Note: the PDK is modified. The flow below ran on ASAP7 with modified .lib files, in which the cells' delays, pin capacitances and power were randomly rescaled. The results are therefore not those of the original ASAP7. The other PDK files (.lef, .gds, wire RC) are unchanged.

<file path="src/rtl/hazard_unit.sv">
// hazard_unit: EX-stage operand forwarding selects plus forwarding statistics.
//
// Ports:
//   clk, rst               - rising-edge clock, synchronous active-high reset
//   RegWriteM, RegWriteW   - MEM / WB stage instruction writes the register file
//   RS1E, RS2E             - EX-stage source register indices
//   RDM, RDW               - MEM / WB stage destination register indices
//   ForwardAE, ForwardBE   - operand selects (00 regfile, 01 WB, 10 MEM), combinational
//   FwdMemCnt, FwdWbCnt    - saturating counts of cycles forwarding from MEM / WB
module hazard_unit (
  input  logic        clk,
  input  logic        rst,
  input  logic        RegWriteM,
  input  logic        RegWriteW,
  input  logic [4:0]  RS1E,
  input  logic [4:0]  RS2E,
  input  logic [4:0]  RDM,
  input  logic [4:0]  RDW,
  output logic [1:0]  ForwardAE,
  output logic [1:0]  ForwardBE,
  output logic [15:0] FwdMemCnt,
  output logic [15:0] FwdWbCnt
);

  localparam int unsigned REG_W = 5;
  localparam int unsigned CNT_W = 16;

  localparam logic [1:0] SEL_RF  = 2'b00;
  localparam logic [1:0] SEL_WB  = 2'b01;
  localparam logic [1:0] SEL_MEM = 2'b10;

  localparam logic [CNT_W-1:0] CNT_MAX = {CNT_W{1'b1}};

  logic [CNT_W-1:0] fwd_mem_cnt_q, fwd_mem_cnt_d;
  logic [CNT_W-1:0] fwd_wb_cnt_q,  fwd_wb_cnt_d;
  logic             any_mem_c;
  logic             any_wb_c;

  // Select for one source; MEM wins over WB because it holds the newer value,
  // and x0 is never forwarded.
  function automatic logic [1:0] fwd_sel(
    input logic             rst_i,
    input logic [REG_W-1:0] rs,
    input logic             rw_m,
    input logic [REG_W-1:0] rd_m,
    input logic             rw_w,
    input logic [REG_W-1:0] rd_w
  );
    logic [1:0] sel;
    sel = SEL_RF;
    if (rst_i) begin
      sel = SEL_RF;
    end else if (rw_m && (rd_m != '0) && (rd_m == rs)) begin
      sel = SEL_MEM;
    end else if (rw_w && (rd_w != '0) && (rd_w == rs)) begin
      sel = SEL_WB;
    end
    return sel;
  endfunction

  // Forwarding selects and next counter values.
  always_comb begin
    ForwardAE     = fwd_sel(rst, RS1E, RegWriteM, RDM, RegWriteW, RDW);
    ForwardBE     = fwd_sel(rst, RS2E, RegWriteM, RDM, RegWriteW, RDW);
    any_mem_c     = (ForwardAE == SEL_MEM) || (ForwardBE == SEL_MEM);
    any_wb_c      = (ForwardAE == SEL_WB)  || (ForwardBE == SEL_WB);
    fwd_mem_cnt_d = fwd_mem_cnt_q;
    fwd_wb_cnt_d  = fwd_wb_cnt_q;
    if (any_mem_c && (fwd_mem_cnt_q != CNT_MAX)) begin
      fwd_mem_cnt_d = fwd_mem_cnt_q + CNT_W'(1);
    end
    if (any_wb_c && (fwd_wb_cnt_q != CNT_MAX)) begin
      fwd_wb_cnt_d = fwd_wb_cnt_q + CNT_W'(1);
    end
  end

  // Statistics registers.
  always_ff @(posedge clk) begin
    if (rst) begin
      fwd_mem_cnt_q <= '0;
      fwd_wb_cnt_q  <= '0;
    end else begin
      fwd_mem_cnt_q <= fwd_mem_cnt_d;
      fwd_wb_cnt_q  <= fwd_wb_cnt_d;
    end
  end

  assign FwdMemCnt = fwd_mem_cnt_q;
  assign FwdWbCnt  = fwd_wb_cnt_q;

endmodule

</file>
<file path="config.mk">
export PLATFORM = asap7
export DESIGN_NAME = hazard_unit
export DESIGN_NICKNAME = d
export VERILOG_FILES = /design/src/rtl/hazard_unit.sv
export SDC_FILE = /design/constraint.sdc
export NUM_CORES = 1
export LEC_CHECK = 0
export ABC_CLOCK_PERIOD_IN_PS = 1110
export BUFFER_PORTS_ARGS = -buffer_cell BUFx2_ASAP7_75t_R
export CORE_MARGIN = 1.5
export CORE_UTILIZATION = 23
export CORNER = TC
export DETAILED_ROUTE_END_ITERATION = 10
export GPL_ROUTABILITY_DRIVEN = 0
export PLACE_DENSITY = 0.52
export SLEW_MARGIN = 20
export SYNTH_ARGS = -nofsm -noshare
export SYNTH_HDL_FRONTEND = slang
export SYNTH_SLANG_ARGS = --single-unit
export TC_NLDM_LIB_FILES = /design/modified/asap7sc7p5t_AO_RVT_TT_nldm_211120.lib /design/modified/asap7sc7p5t_INVBUF_RVT_TT_nldm_220122.lib /design/modified/asap7sc7p5t_OA_RVT_TT_nldm_211120.lib /design/modified/asap7sc7p5t_SIMPLE_RVT_TT_nldm_211120.lib /design/modified/asap7sc7p5t_SEQ_RVT_TT_nldm_220123.lib
</file>
<file path="constraint.sdc">
# times in ps, capacitances in fF
create_clock -name clk -period 1110 [get_ports clk]
set_input_delay 277.5 -clock clk [delete_from_list [all_inputs] [get_ports clk]]
set_output_delay 277.5 -clock clk [all_outputs]
set_load 1 [all_outputs]
</file>
<file path="asap7_excerpts/config.mk">
# Some lines of asap7/config.mk
# The design's config.mk overrides what is set with ?=.
export DONT_USE_CELLS          = *x1p*_ASAP7* *xp*_ASAP7*
export DONT_USE_CELLS          += SDF* ICG*
export MIN_ROUTING_LAYER       ?= M2
export MIN_CLK_ROUTING_LAYER   ?= M4
export MAX_ROUTING_LAYER       ?= M7
</file>
<file path="asap7_excerpts/tech.lef">
# Some lines of asap7/lef/asap7_tech_1x_201209.lef
LAYER M2
  TYPE ROUTING ;
  DIRECTION HORIZONTAL ;
  WIDTH 0.018 ;
  PITCH 0.045 0.036 ;
END M2
LAYER M3
  TYPE ROUTING ;
  DIRECTION VERTICAL ;
  PITCH 0.036 ;
  WIDTH 0.018 ;
END M3
LAYER M4
  TYPE ROUTING ;
  DIRECTION HORIZONTAL ;
  PITCH 0.048 ;
  WIDTH 0.024 ;
END M4
LAYER M5
  TYPE ROUTING ;
  DIRECTION VERTICAL ;
  PITCH 0.048 ;
  WIDTH 0.024 ;
END M5
LAYER M6
  TYPE ROUTING ;
  DIRECTION HORIZONTAL ;
  PITCH 0.064 ;
  WIDTH 0.032 ;
END M6
LAYER M7
  TYPE ROUTING ;
  DIRECTION VERTICAL ;
  PITCH 0.064 ;
  WIDTH 0.032 ;
  TYPE ROUTING ;
  DIRECTION VERTICAL ;
END M7
# Some lines of asap7/lef/asap7sc7p5t_28_R_1x_220121a.lef
SITE asap7sc7p5t
  CLASS CORE ;
  SIZE 0.054 BY 0.270 ;
END asap7sc7p5t
</file>
<file path="asap7_excerpts/setRC.tcl">
# Some lines of asap7/setRC.tcl
# Resistance in kohm and capacitance in fF, per um of wire. Final timing uses extracted values instead.
set_layer_rc -layer M2 -resistance 4.62311E-02 -capacitance 1.84542E-01
set_layer_rc -layer M3 -resistance 3.63251E-02 -capacitance 1.53955E-01
set_layer_rc -layer M4 -resistance 2.03083E-02 -capacitance 1.89434E-01
set_layer_rc -layer M5 -resistance 1.93005E-02 -capacitance 1.71593E-01
set_layer_rc -layer M6 -resistance 1.18619E-02 -capacitance 1.76146E-01
set_layer_rc -layer M7 -resistance 1.25311E-02 -capacitance 1.47030E-01
set_wire_rc -signal -resistance 3.23151E-02 -capacitance 1.73323E-01
set_wire_rc -clock -resistance 5.13971E-02 -capacitance 1.44549E-01
</file>
<file path="asap7_excerpts/modified/cells.lib">
/* Modified .lib (not the original ASAP7 values) */
/* Excerpt of the modified library that the flow read. Cells: for some kinds of gate, the type with
   the most instances after synthesis. Some cells of the worst setup path after layout are included.
   Delay tables are given for some arcs of that path, cut to the rows and columns near its slews and
   loads. Further tables are examples, with their first few index points only. All files have the
   units and conditions of the first. Everything else is left out. */
/* /design/modified/asap7sc7p5t_AO_RVT_TT_nldm_211120.lib (modified) */
library (asap7sc7p5t_AO_RVT_TT_nldm_211120) {
  delay_model : table_lookup;
  capacitive_load_unit (1,ff);
  leakage_power_unit : "1pW";
  time_unit : "1ps";
  voltage_unit : "1V";
  nom_voltage : 0.7;
  lu_table_template (delay_template_7x7_x1) {
    variable_1 : input_net_transition;
    variable_2 : total_output_net_capacitance;
  }
  cell (AO21x1_ASAP7_75t_R) {
    area : 0.08748;
    leakage_power () {
      value : 197.773;
    }
    pin (Y) {
      direction : output;
      function : "(A1 * A2) + (B)";
      timing () {
        related_pin : "A1";
        timing_sense : positive_unate;
        timing_type : combinational;
        cell_rise (delay_template_7x7_x1) {
          index_1 ("5, 10, 20");
          index_2 ("0.72, 1.44, 2.88");
          values ( \
            "17.3334, 20.7354, 26.9174", \
            "18.4851, 21.8855, 28.0618", \
            "20.6007, 24.0048, 30.1936" \
          );
        }
      }
    }
    pin (A1) {
      direction : input;
      capacitance : 0.828477;
      rise_capacitance : 0.828477;
      fall_capacitance : 0.815744;
    }
    pin (A2) {
      direction : input;
      capacitance : 0.84933;
      rise_capacitance : 0.84933;
      fall_capacitance : 0.848719;
    }
    pin (B) {
      direction : input;
      capacitance : 0.850398;
      rise_capacitance : 0.84112;
      fall_capacitance : 0.850398;
    }
  }
}
/* /design/modified/asap7sc7p5t_INVBUF_RVT_TT_nldm_220122.lib (modified) */
library (asap7sc7p5t_INVBUF_RVT_TT_nldm_211120) {
  lu_table_template (delay_template_7x7_x1) {
    variable_1 : input_net_transition;
    variable_2 : total_output_net_capacitance;
  }
  power_lut_template (power_template_7x7_x1) {
    variable_1 : input_transition_time;
    variable_2 : total_output_net_capacitance;
  }
  cell (BUFx2_ASAP7_75t_R) {
    area : 0.0729;
    leakage_power () {
      value : 150.069;
    }
    pin (Y) {
      direction : output;
      function : "A";
      timing () {
        related_pin : "A";
        timing_sense : positive_unate;
        timing_type : combinational;
        cell_rise (delay_template_7x7_x1) {
          index_1 ("10, 20");
          index_2 ("1.44, 2.88, 5.76");
          values ( \
            "20.4533, 24.0012, 30.6514", \
            "23.9843, 27.5562, 34.0579" \
          );
        }
        cell_fall (delay_template_7x7_x1) {
          index_1 ("5, 10, 20");
          index_2 ("2.88, 5.76, 11.52");
          values ( \
            "23.2391, 28.9229, 39.3754", \
            "25.0827, 30.7671, 41.2201", \
            "28.9646, 34.5767, 45.1399" \
          );
        }
      }
    }
    pin (A) {
      direction : input;
      capacitance : 0.68922;
      rise_capacitance : 0.68922;
      fall_capacitance : 0.689157;
    }
  }
  cell (INVx1_ASAP7_75t_R) {
    area : 0.04374;
    leakage_power () {
      value : 90.5511;
    }
    pin (Y) {
      direction : output;
      function : "!A";
      timing () {
        related_pin : "A";
        timing_sense : negative_unate;
        timing_type : combinational;
        cell_rise (delay_template_7x7_x1) {
          index_1 ("10, 20, 40, 80");
          index_2 ("0.72, 1.44, 2.88, 5.76, 11.52, 23.04, 46.08");
          values ( \
            "7.65544, 10.222, 15.2354, 25.2894, 45.2685, 85.1611, 165.023", \
            "10.202, 13.4364, 18.6248, 28.5626, 48.4368, 88.4453, 168.213", \
            "13.8071, 18.2148, 24.8478, 35.1665, 55.0114, 94.8622, 174.936", \
            "18.5537, 24.7485, 34.0918, 47.8012, 68.5988, 108.266, 187.894" \
          );
        }
      }
      internal_power () {
        related_pin : "A";
        rise_power (power_template_7x7_x1) {
          index_1 ("5, 10");
          index_2 ("0.72, 1.44");
          values ( \
            "0.155617, 0.159689", \
            "0.148783, 0.152625" \
          );
        }
      }
    }
    pin (A) {
      direction : input;
      capacitance : 0.905095;
      rise_capacitance : 0.905095;
      fall_capacitance : 0.904685;
    }
  }
}
/* /design/modified/asap7sc7p5t_OA_RVT_TT_nldm_211120.lib (modified) */
library (asap7sc7p5t_OA_RVT_TT_nldm_211120) {
  lu_table_template (delay_template_7x7_x1) {
    variable_1 : input_net_transition;
    variable_2 : total_output_net_capacitance;
  }
  cell (OAI21x1_ASAP7_75t_R) {
    area : 0.11664;
    leakage_power () {
      value : 313.79;
    }
    pin (Y) {
      direction : output;
      function : "(!A1 * !A2) + (!B)";
      timing () {
        related_pin : "A1";
        timing_sense : negative_unate;
        timing_type : combinational;
        cell_rise (delay_template_7x7_x1) {
          index_1 ("5, 10, 20");
          index_2 ("0.72, 1.44");
          values ( \
            "9.09181, 11.5996", \
            "10.4268, 12.9598", \
            "13.1958, 15.8602" \
          );
        }
      }
    }
    pin (A1) {
      direction : input;
      capacitance : 1.40162;
      rise_capacitance : 1.40162;
      fall_capacitance : 1.38228;
    }
    pin (A2) {
      direction : input;
      capacitance : 1.20015;
      rise_capacitance : 1.20015;
      fall_capacitance : 1.20005;
    }
    pin (B) {
      direction : input;
      capacitance : 1.57587;
      rise_capacitance : 1.57317;
      fall_capacitance : 1.57587;
    }
  }
}
/* /design/modified/asap7sc7p5t_SIMPLE_RVT_TT_nldm_211120.lib (modified) */
library (asap7sc7p5t_SIMPLE_RVT_TT_nldm_211120) {
  lu_table_template (delay_template_7x7_x1) {
    variable_1 : input_net_transition;
    variable_2 : total_output_net_capacitance;
  }
  power_lut_template (power_template_7x7_x1) {
    variable_1 : input_transition_time;
    variable_2 : total_output_net_capacitance;
  }
  cell (AND3x1_ASAP7_75t_R) {
    area : 0.08748;
    leakage_power () {
      value : 135.018;
    }
    pin (Y) {
      direction : output;
      function : "(A * B * C)";
      timing () {
        related_pin : "B";
        timing_sense : positive_unate;
        timing_type : combinational;
        cell_rise (delay_template_7x7_x1) {
          index_1 ("160, 320");
          index_2 ("0.72, 1.44, 2.88");
          values ( \
            "43.1918, 47.1869, 53.8249", \
            "54.1089, 58.5289, 65.4758" \
          );
        }
      }
    }
    pin (A) {
      direction : input;
      capacitance : 0.725399;
      rise_capacitance : 0.724595;
      fall_capacitance : 0.725399;
    }
    pin (B) {
      direction : input;
      capacitance : 0.680208;
      rise_capacitance : 0.680208;
      fall_capacitance : 0.665554;
    }
    pin (C) {
      direction : input;
      capacitance : 0.679317;
      rise_capacitance : 0.679317;
      fall_capacitance : 0.663311;
    }
  }
  cell (NAND2x1_ASAP7_75t_R) {
    area : 0.08748;
    leakage_power () {
      value : 192.507;
    }
    pin (Y) {
      direction : output;
      function : "(!A) + (!B)";
      timing () {
        related_pin : "B";
        timing_sense : negative_unate;
        timing_type : combinational;
        cell_fall (delay_template_7x7_x1) {
          index_1 ("10, 20, 40");
          index_2 ("0.72, 1.44, 2.88");
          values ( \
            "7.08505, 8.93881, 12.5406", \
            "8.88775, 11.4047, 15.4388", \
            "11.2262, 14.7023, 20.1554" \
          );
        }
      }
    }
    pin (A) {
      direction : input;
      capacitance : 1.0595;
      rise_capacitance : 1.0595;
      fall_capacitance : 1.02075;
    }
    pin (B) {
      direction : input;
      capacitance : 1.05965;
      rise_capacitance : 1.05806;
      fall_capacitance : 1.05965;
    }
  }
  cell (NOR3x1_ASAP7_75t_R) {
    area : 0.16038;
    leakage_power () {
      value : 143.34;
    }
    pin (Y) {
      direction : output;
      function : "(!A * !B * !C)";
      timing () {
        related_pin : "A";
        timing_sense : negative_unate;
        timing_type : combinational;
        cell_rise (delay_template_7x7_x1) {
          index_1 ("5, 10");
          index_2 ("0.72, 1.44");
          values ( \
            "7.88048, 10.4499", \
            "9.03869, 11.6794" \
          );
        }
      }
    }
    pin (A) {
      direction : input;
      capacitance : 1.329;
      rise_capacitance : 1.329;
      fall_capacitance : 1.32589;
    }
    pin (B) {
      direction : input;
      capacitance : 1.29099;
      rise_capacitance : 1.23924;
      fall_capacitance : 1.29099;
    }
    pin (C) {
      direction : input;
      capacitance : 1.24755;
      rise_capacitance : 1.19034;
      fall_capacitance : 1.24755;
    }
  }
  cell (OR3x1_ASAP7_75t_R) {
    area : 0.08748;
    leakage_power () {
      value : 173.864;
    }
    pin (Y) {
      direction : output;
      function : "(A) + (B) + (C)";
      timing () {
        related_pin : "B";
        timing_sense : positive_unate;
        timing_type : combinational;
        cell_fall (delay_template_7x7_x1) {
          index_1 ("5, 10, 20");
          index_2 ("2.88, 5.76, 11.52");
          values ( \
            "33.6218, 42.9901, 60.3716", \
            "34.6655, 44.0321, 61.4304", \
            "36.8437, 46.2117, 63.623" \
          );
        }
      }
    }
    pin (A) {
      direction : input;
      capacitance : 0.692066;
      rise_capacitance : 0.692066;
      fall_capacitance : 0.689612;
    }
    pin (B) {
      direction : input;
      capacitance : 0.647083;
      rise_capacitance : 0.633839;
      fall_capacitance : 0.647083;
    }
    pin (C) {
      direction : input;
      capacitance : 0.647417;
      rise_capacitance : 0.632938;
      fall_capacitance : 0.647417;
    }
  }
  cell (XNOR2x2_ASAP7_75t_R) {
    area : 0.16038;
    leakage_power () {
      value : 309.863;
    }
    pin (Y) {
      direction : output;
      function : "(A * B) + (!A * !B)";
      timing () {
        related_pin : "A";
        timing_sense : positive_unate;
        timing_type : combinational;
        when : "B";
        cell_rise (delay_template_7x7_x1) {
          index_1 ("5, 10, 20");
          index_2 ("1.44, 2.88, 5.76");
          values ( \
            "18.5456, 21.6754, 27.0504", \
            "19.5234, 22.6529, 28.0289", \
            "21.4274, 24.5464, 29.9024" \
          );
        }
      }
      internal_power () {
        related_pin : "B";
        when : "!A";
        rise_power (power_template_7x7_x1) {
          index_1 ("5, 10");
          index_2 ("1.44, 2.88, 5.76");
          values ( \
            "0.984279, 1.00003, 1.01551", \
            "0.976321, 0.991422, 1.00634" \
          );
        }
      }
    }
    pin (A) {
      direction : input;
      capacitance : 1.3909;
      rise_capacitance : 1.3848;
      fall_capacitance : 1.3909;
    }
    pin (B) {
      direction : input;
      capacitance : 1.3447;
      rise_capacitance : 1.3447;
      fall_capacitance : 1.19515;
    }
  }
}
/* /design/modified/asap7sc7p5t_SEQ_RVT_TT_nldm_220123.lib (modified) */
library (asap7sc7p5t_SEQ_RVT_TT_nldm_220123) {
  lu_table_template (delay_template_7x7) {
    variable_1 : input_net_transition;
    variable_2 : total_output_net_capacitance;
  }
  power_lut_template (passive_power_template_7x1) {
    variable_1 : input_transition_time;
  }
  cell (DFFHQNx1_ASAP7_75t_R) {
    area : 0.2916;
    leakage_power () {
      value : 259.603;
    }
    pin (QN) {
      direction : output;
      function : "IQN";
      timing () {
        related_pin : "CLK";
        timing_sense : non_unate;
        timing_type : rising_edge;
        cell_rise (delay_template_7x7) {
          index_1 ("5, 10, 20");
          index_2 ("0.72, 1.44, 2.88");
          values ( \
            "42.6659, 47.1002, 54.3224", \
            "44.2363, 48.6756, 55.8993", \
            "47.2013, 51.642, 58.8648" \
          );
        }
      }
    }
    pin (CLK) {
      direction : input;
      capacitance : 0.52221;
      rise_capacitance : 0.521914;
      fall_capacitance : 0.52221;
      internal_power () {
        when : "(!D * !QN)";
        fall_power (passive_power_template_7x1) {
          index_1 ("5, 10");
          values ( \
            "1.11324, 1.10659" \
          );
        }
      }
    }
    pin (D) {
      direction : input;
      capacitance : 0.614704;
      rise_capacitance : 0.614704;
      fall_capacitance : 0.611277;
    }
    ff (IQN,IQNN) {
      clocked_on : "CLK";
      next_state : "!D";
    }
  }
}
</file>
(results with the modified .lib)
; After elaboration in Yosys (flattened, before gate mapping)
; Cells that the tools add are included.
[word_totals]
in_bits = 24
regBits = 32
out_inout_bits = 36
wordCells = 32
[classes]
muxes = 6
n_eq_ne = 10
reduce_logical = 12
add_sub_neg = 2
[ops]
columns = op, count
row1 = "16-bit by 1-bit adder with 16-bit output, second input constant", 2
row2 = "16-bit != test, second input constant", 2
row3 = 5-bit equality test, 4
row4 = 5-bit nonzero test, 2
row5 = 1-bit logical AND, 8
row6 = 2-bit two-way mux, 4
row7 = "2-bit by 1-bit equality test with 1-bit output, second input constant", 2
row8 = "2-bit equality test, second input constant", 2
row9 = 1-bit logical OR, 2
row10 = 1-bit two-way mux, 2

; Depth between registers and ports, before layout
[logic_depth]
depth_word = 9
ltp_mapped = 9

; Least setup slack after synthesis
; No wires, ideal clock.
[synth_path]
kind = input to output
start = input port RDM[4]
end = output port ForwardAE[0]
required_ps = 832.5
arrival_ps = 419.1
cell_stages = 5
path_slack_ps = 413.4
cell_sequence = OR5x1 AND2x2 AND2x2 OR3x1 INVx1
[synth_between]
elab_chain_len = 5
[synth_lines]
columns = item, line_no
row1 = from (decl), 17  ; input logic [4:0] RDM,
row2 = 5-bit nonzero test, 53  ; end else if (rw_m && (rd_m != '0) && (rd_m == rs)) begin
row3 = 1-bit logical AND, 53
row4 = 1-bit logical AND (*), 53
row5 = 2-bit two-way mux (*), 53
row6 = 2-bit two-way mux (*), 51  ; if (rst_i) begin
row7 = to (decl), 19  ; output logic [1:0] ForwardAE,
; Every way passes the cells marked *; elsewhere a longest branch is shown, timed or not.

; Worst setup path in the final report
[layout_path]
start = input port rst
end = output port ForwardAE[0]
[layout_between]
elab_chain_len = 1
[layout_lines]
columns = item, line_no
row1 = from (decl), 12  ; input logic rst,
row2 = 2-bit two-way mux, 51
; No other way between the ends.

; Cells and area after synthesis, for the excerpt's cell types
[synth_cell_usage]
columns = cell, count, area_um2
row1 = INVx1, 46, 2.012
row2 = DFFHQNx1, 32, 9.331
row3 = AND3x1, 19, 1.662
row4 = OR3x1, 17, 1.487
row5 = XNOR2x2, 15, 2.406
row6 = NAND2x1, 15, 1.312
row7 = OAI21x1, 10, 1.166
row8 = AO21x1, 5, 0.437
row9 = BUFx2, 5, 0.364
row10 = NOR3x1, 4, 0.642
row11 = other types (25), 67, 7.961
row12 = total, 235, 28.781

; Worst setup path after layout, arc by arc
; With extracted wires. A load is pins plus wire; the timer also models wire resistance, so a delay can differ from the table's value at that load.
[layout_path_start]
kind = input to output
input_arrival_ps = 277.5
[layout_path_arcs]
columns = cell, pins, edges, wire_delay_in_ps, input_slew_ps, load_fF, arc_delay_ps, out_arrival_ps
row1 = BUFx2, A->Y, fall->fall, 0.1, 0.2, 10.36, 34.3, 311.9
row2 = INVx1, A->Y, fall->rise, 1.3, 45.8, 27.00, 109.2, 422.4
row3 = AND3x1, B->Y, rise->rise, 1.7, 222.1, 1.12, 49.7, 473.8
row4 = NAND2x1, B->Y, rise->fall, 0.1, 19.6, 0.72, 8.8, 482.7
row5 = OR3x1, B->Y, fall->fall, 0.1, 9.7, 4.06, 38.3, 521.0
row6 = INVx1, A->Y, fall->rise, 0.2, 32.2, 0.85, 13.1, 534.4
row7 = BUFx2, A->Y, rise->rise, 0.1, 14.4, 1.44, 22.0, 556.4
[layout_path_end]
arrival_ps = 556.6
required_ps = 832.5
path_slack_ps = 275.9

(results with the modified .lib)
==> metrics.yaml <==
power_and_ir_drop:
  peakVddDrop_uv: 999.2
  p_per_area_nw_per_um2: 3259
  swShare_pct: 15.08
  power.switching_w: 0.00001757
  p_clk_share_pct: 33.9
  pwr-share-seq_pct: 56.7
  p_int_w: 0.00009886
  power.leakage_nw: 45.38
  pwr-share-comb_pct: 9.4
placement:
  place_hpwl_microns: 519.3
  dp_slack_ps: 272.5
  io_buffers: 59
global_routing:
  grt_max_degree: 31
  grt_usage_pct: 3.902
  overflow: 0
  grt_pass1_wl_microns: 984
  grt_pass1_vias: 2109
worst_setup_path:
  path_buf_inv: 4
  start_kind: "primary input"
  critical_path_arrival_ps: 557
  timing_worst_setup_path_type: "in -> out"
  end_kind: "primary output"
  worstPathRequired_ps: 833
  crit_path_max_incr_delay_ps: 109
  slowest_stage: "INVx1"
  cpLargestDelayFamily: "buffers and inverters"
  path_cells: "BUFx2 -> INVx1 -> AND3x1 -> NAND2x1 -> OR3x1 -> INVx1 -> BUFx2"
  cp_max_fo: 30
synth:
  yosys_warnings: 1
  postSynthCellCount: 235
  synth_nets: 259
  seq_area_frac_synth_pct: 32.42
  syn_avg_cell_area_sq_um: 0.1225
  synthesis.area_sq_um: 28.78
  synth_cell_types: 35
  ys_ff_latch: 32
timing:
  fin_skew_ps: 3.178
  final.setup.tns_ps: 0
  final_hold_viol_count: 0
  fin_crit_sh_pct: 75.14
  worstMarginPinSlew_ps: 222.1
  finalSetupViolCount: 0
  fmax_mhz: 1199
  relSlewSlack_pct: 30.58
  drv_slew: 0
  period_needed_ps: 834.1
  fin_ws_ps: 275.9
  rsz0062_at_grt: "false"
cells_and_area:
  drive_above_1_share_pct: 37.97
  antenna_cells: 0
  fin_nets: 318
  fin_util_pct: 29.75
  area_growth_pct: 24.16
  final_common_cell: "BUFx2"
  layout_common_cells: "BUFx2, INVx1, DFFHQNx1"
route:
  wire_per_inst_microns: 1.672
  drtAntennaViolNets: 0
  routed_wl_microns: 627
  drc: 0
  avgViaCountPerCell: 5.613
  drt_iter0_markers: 26
  firstDrtPassIters: 3
  vias: 2105
die:
  row_count: 40
  core_sq_um: 120.1
  ios: 60
  die_x_microns: 14.19
  start_util_pct: 23.96
  die_h_microns: 14.19
  dieArea_sq_um: 201.2
clock_tree:
  worst_skew_pair.late_latency_ps: 61
  cts_buffers: 5
  cts_max_level: 2
  cts_resized: 0
  postCtsHoldBufs: 0
  clkSlewWorstSetupHoldPaths_ps: 23
  cts_buffer_depth: 2
  clockRootBuffer: "BUFx4"
  cts_setup_buffers: 0
  cts_tree: "built"
  cts_sinks: 32
status:
  status: "finished clean"
flow_run:
  cap_violations: 0
hold_path:
  hold_class: "reg -> reg"
[flip-flops by register name (all words and copies together) (netlist names)]
register / cells
FwdMemCnt: 16
FwdWbCnt: 16
[final cells by class]
class	instances	area, sq um
tap	80	2.333
inverter	46	2.012
timing repair buffer	59	4.301
multi-input combinational	150	16.66
sequential	32	9.331
fill	588	84.40
clock buffer	8	1.094
[cell usage after synthesis]
master,count,area (sq um)
AND3x2,1,0.1021
AO31x2,1,0.2333
XOR2x2,3,0.4811
AO21x2,1,0.1021
OR3x1,17,1.487
AO22x1,2,0.2624
NOR3x1,4,0.6415
BUFx2,5,0.3645
OA211x2,3,0.3499
OA21x2,1,0.1021
NOR2x1,3,0.2624
AND2x2,8,0.6998
AND4x1,1,0.1021
OA31x2,1,0.2187
NOR3x2,1,0.2916
AOI21x1,3,0.3499
AND5x1,2,0.2333
OR4x2,1,0.1166
NAND2x1,15,1.312
NAND3x1,1,0.1604
OR5x1,6,0.6998
AO221x1,2,0.2916
OR4x1,12,1.225
XNOR2x2,15,2.406
OR2x2,8,0.6998
BUFx6f,1,0.1458
OR3x2,1,0.1021
OAI22x1,2,0.2916
AOI211x1,1,0.1750
AO21x1,5,0.4374
BUFx12f,1,0.2624
OAI21x1,10,1.166
AND3x1,19,1.662
DFFHQNx1,32,9.331
INVx1,46,2.012
[routing by layer]
layer / share of wire [%] / vias to the layer above / wire [microns] / GRT usage, %
M1: - / 910 / - / -
M2: 42 / 1084 / 261 / 8.172
M5: 3.3 / 0 / 21 / 1.341
M7: 0 / - / 0 / 0
M6: 0 / 0 / 0 / 0
M4: 12 / 27 / 78 / 2.792
M3: 42 / 84 / 265 / 6.982
[worst reg2reg max path, stage delays in order, from the launching register on]
cell and delay, ps:
DFFHQNx1 75, OR5x1 58, OR4x2 58, OR3x2 46, NOR3x2 19, AO21x2 56
OR5x1 43, AND3x1 24
[power groups by stage]
stage	clock network, W	registers (W)	logic, W
floorplan	0	0.0000689	0.00000802
global placement	0	0.0000689	0.0000110
detailed placement	0	0.0000689	0.0000110
CTS	0.0000400	0.0000660	0.0000110
global route	0.0000411	0.0000660	0.0000114
finish	0.0000395	0.0000660	0.0000110
[final timing paths]
path | startpoint | end | slack (ps) | cells past startpoint
worst min-delay path | FwdMemCnt[15]$_SDFFE_PP0P_ | FwdMemCnt[15]$_SDFFE_PP0P_ | 59 | 1
worst max register to register | FwdWbCnt[0]$_SDFFE_PP0P_ | FwdWbCnt[8]$_SDFFE_PP0P_ | 719 | 7
worst max-delay path | rst | ForwardAE[0] | 276 | 7
worst min register to register | FwdMemCnt[15]$_SDFFE_PP0P_ | FwdMemCnt[15]$_SDFFE_PP0P_ | 59 | 1
[per-stage QoR]
stage | cell area, sq um | hold slack [ps] | power (W) | std cells
after global placement | 34.64 | 58.90 | 0.00007989 | 367
after floorplan | 28.78 | 57.09 | 0.00007687 | 235
after detailed placement | 34.64 | 59.44 | 0.00007995 | 367
final | 35.74 | 58.77 | 0.0001165 | 375
after global routing | 35.74 | 61.43 | 0.0001185 | 375
after CTS | 35.74 | 59.42 | 0.0001170 | 375
[logic make-up after synthesis]
logic type / after synthesis / synth area share [%]
xor+xnor: 18 / 10.03
compound gates: 32 / 13.83
buf+inv: 53 / 9.676
flops: 32 / 32.42
simple gates: 100 / 34.04
Note: power is estimated with default switching activity, not from simulation.
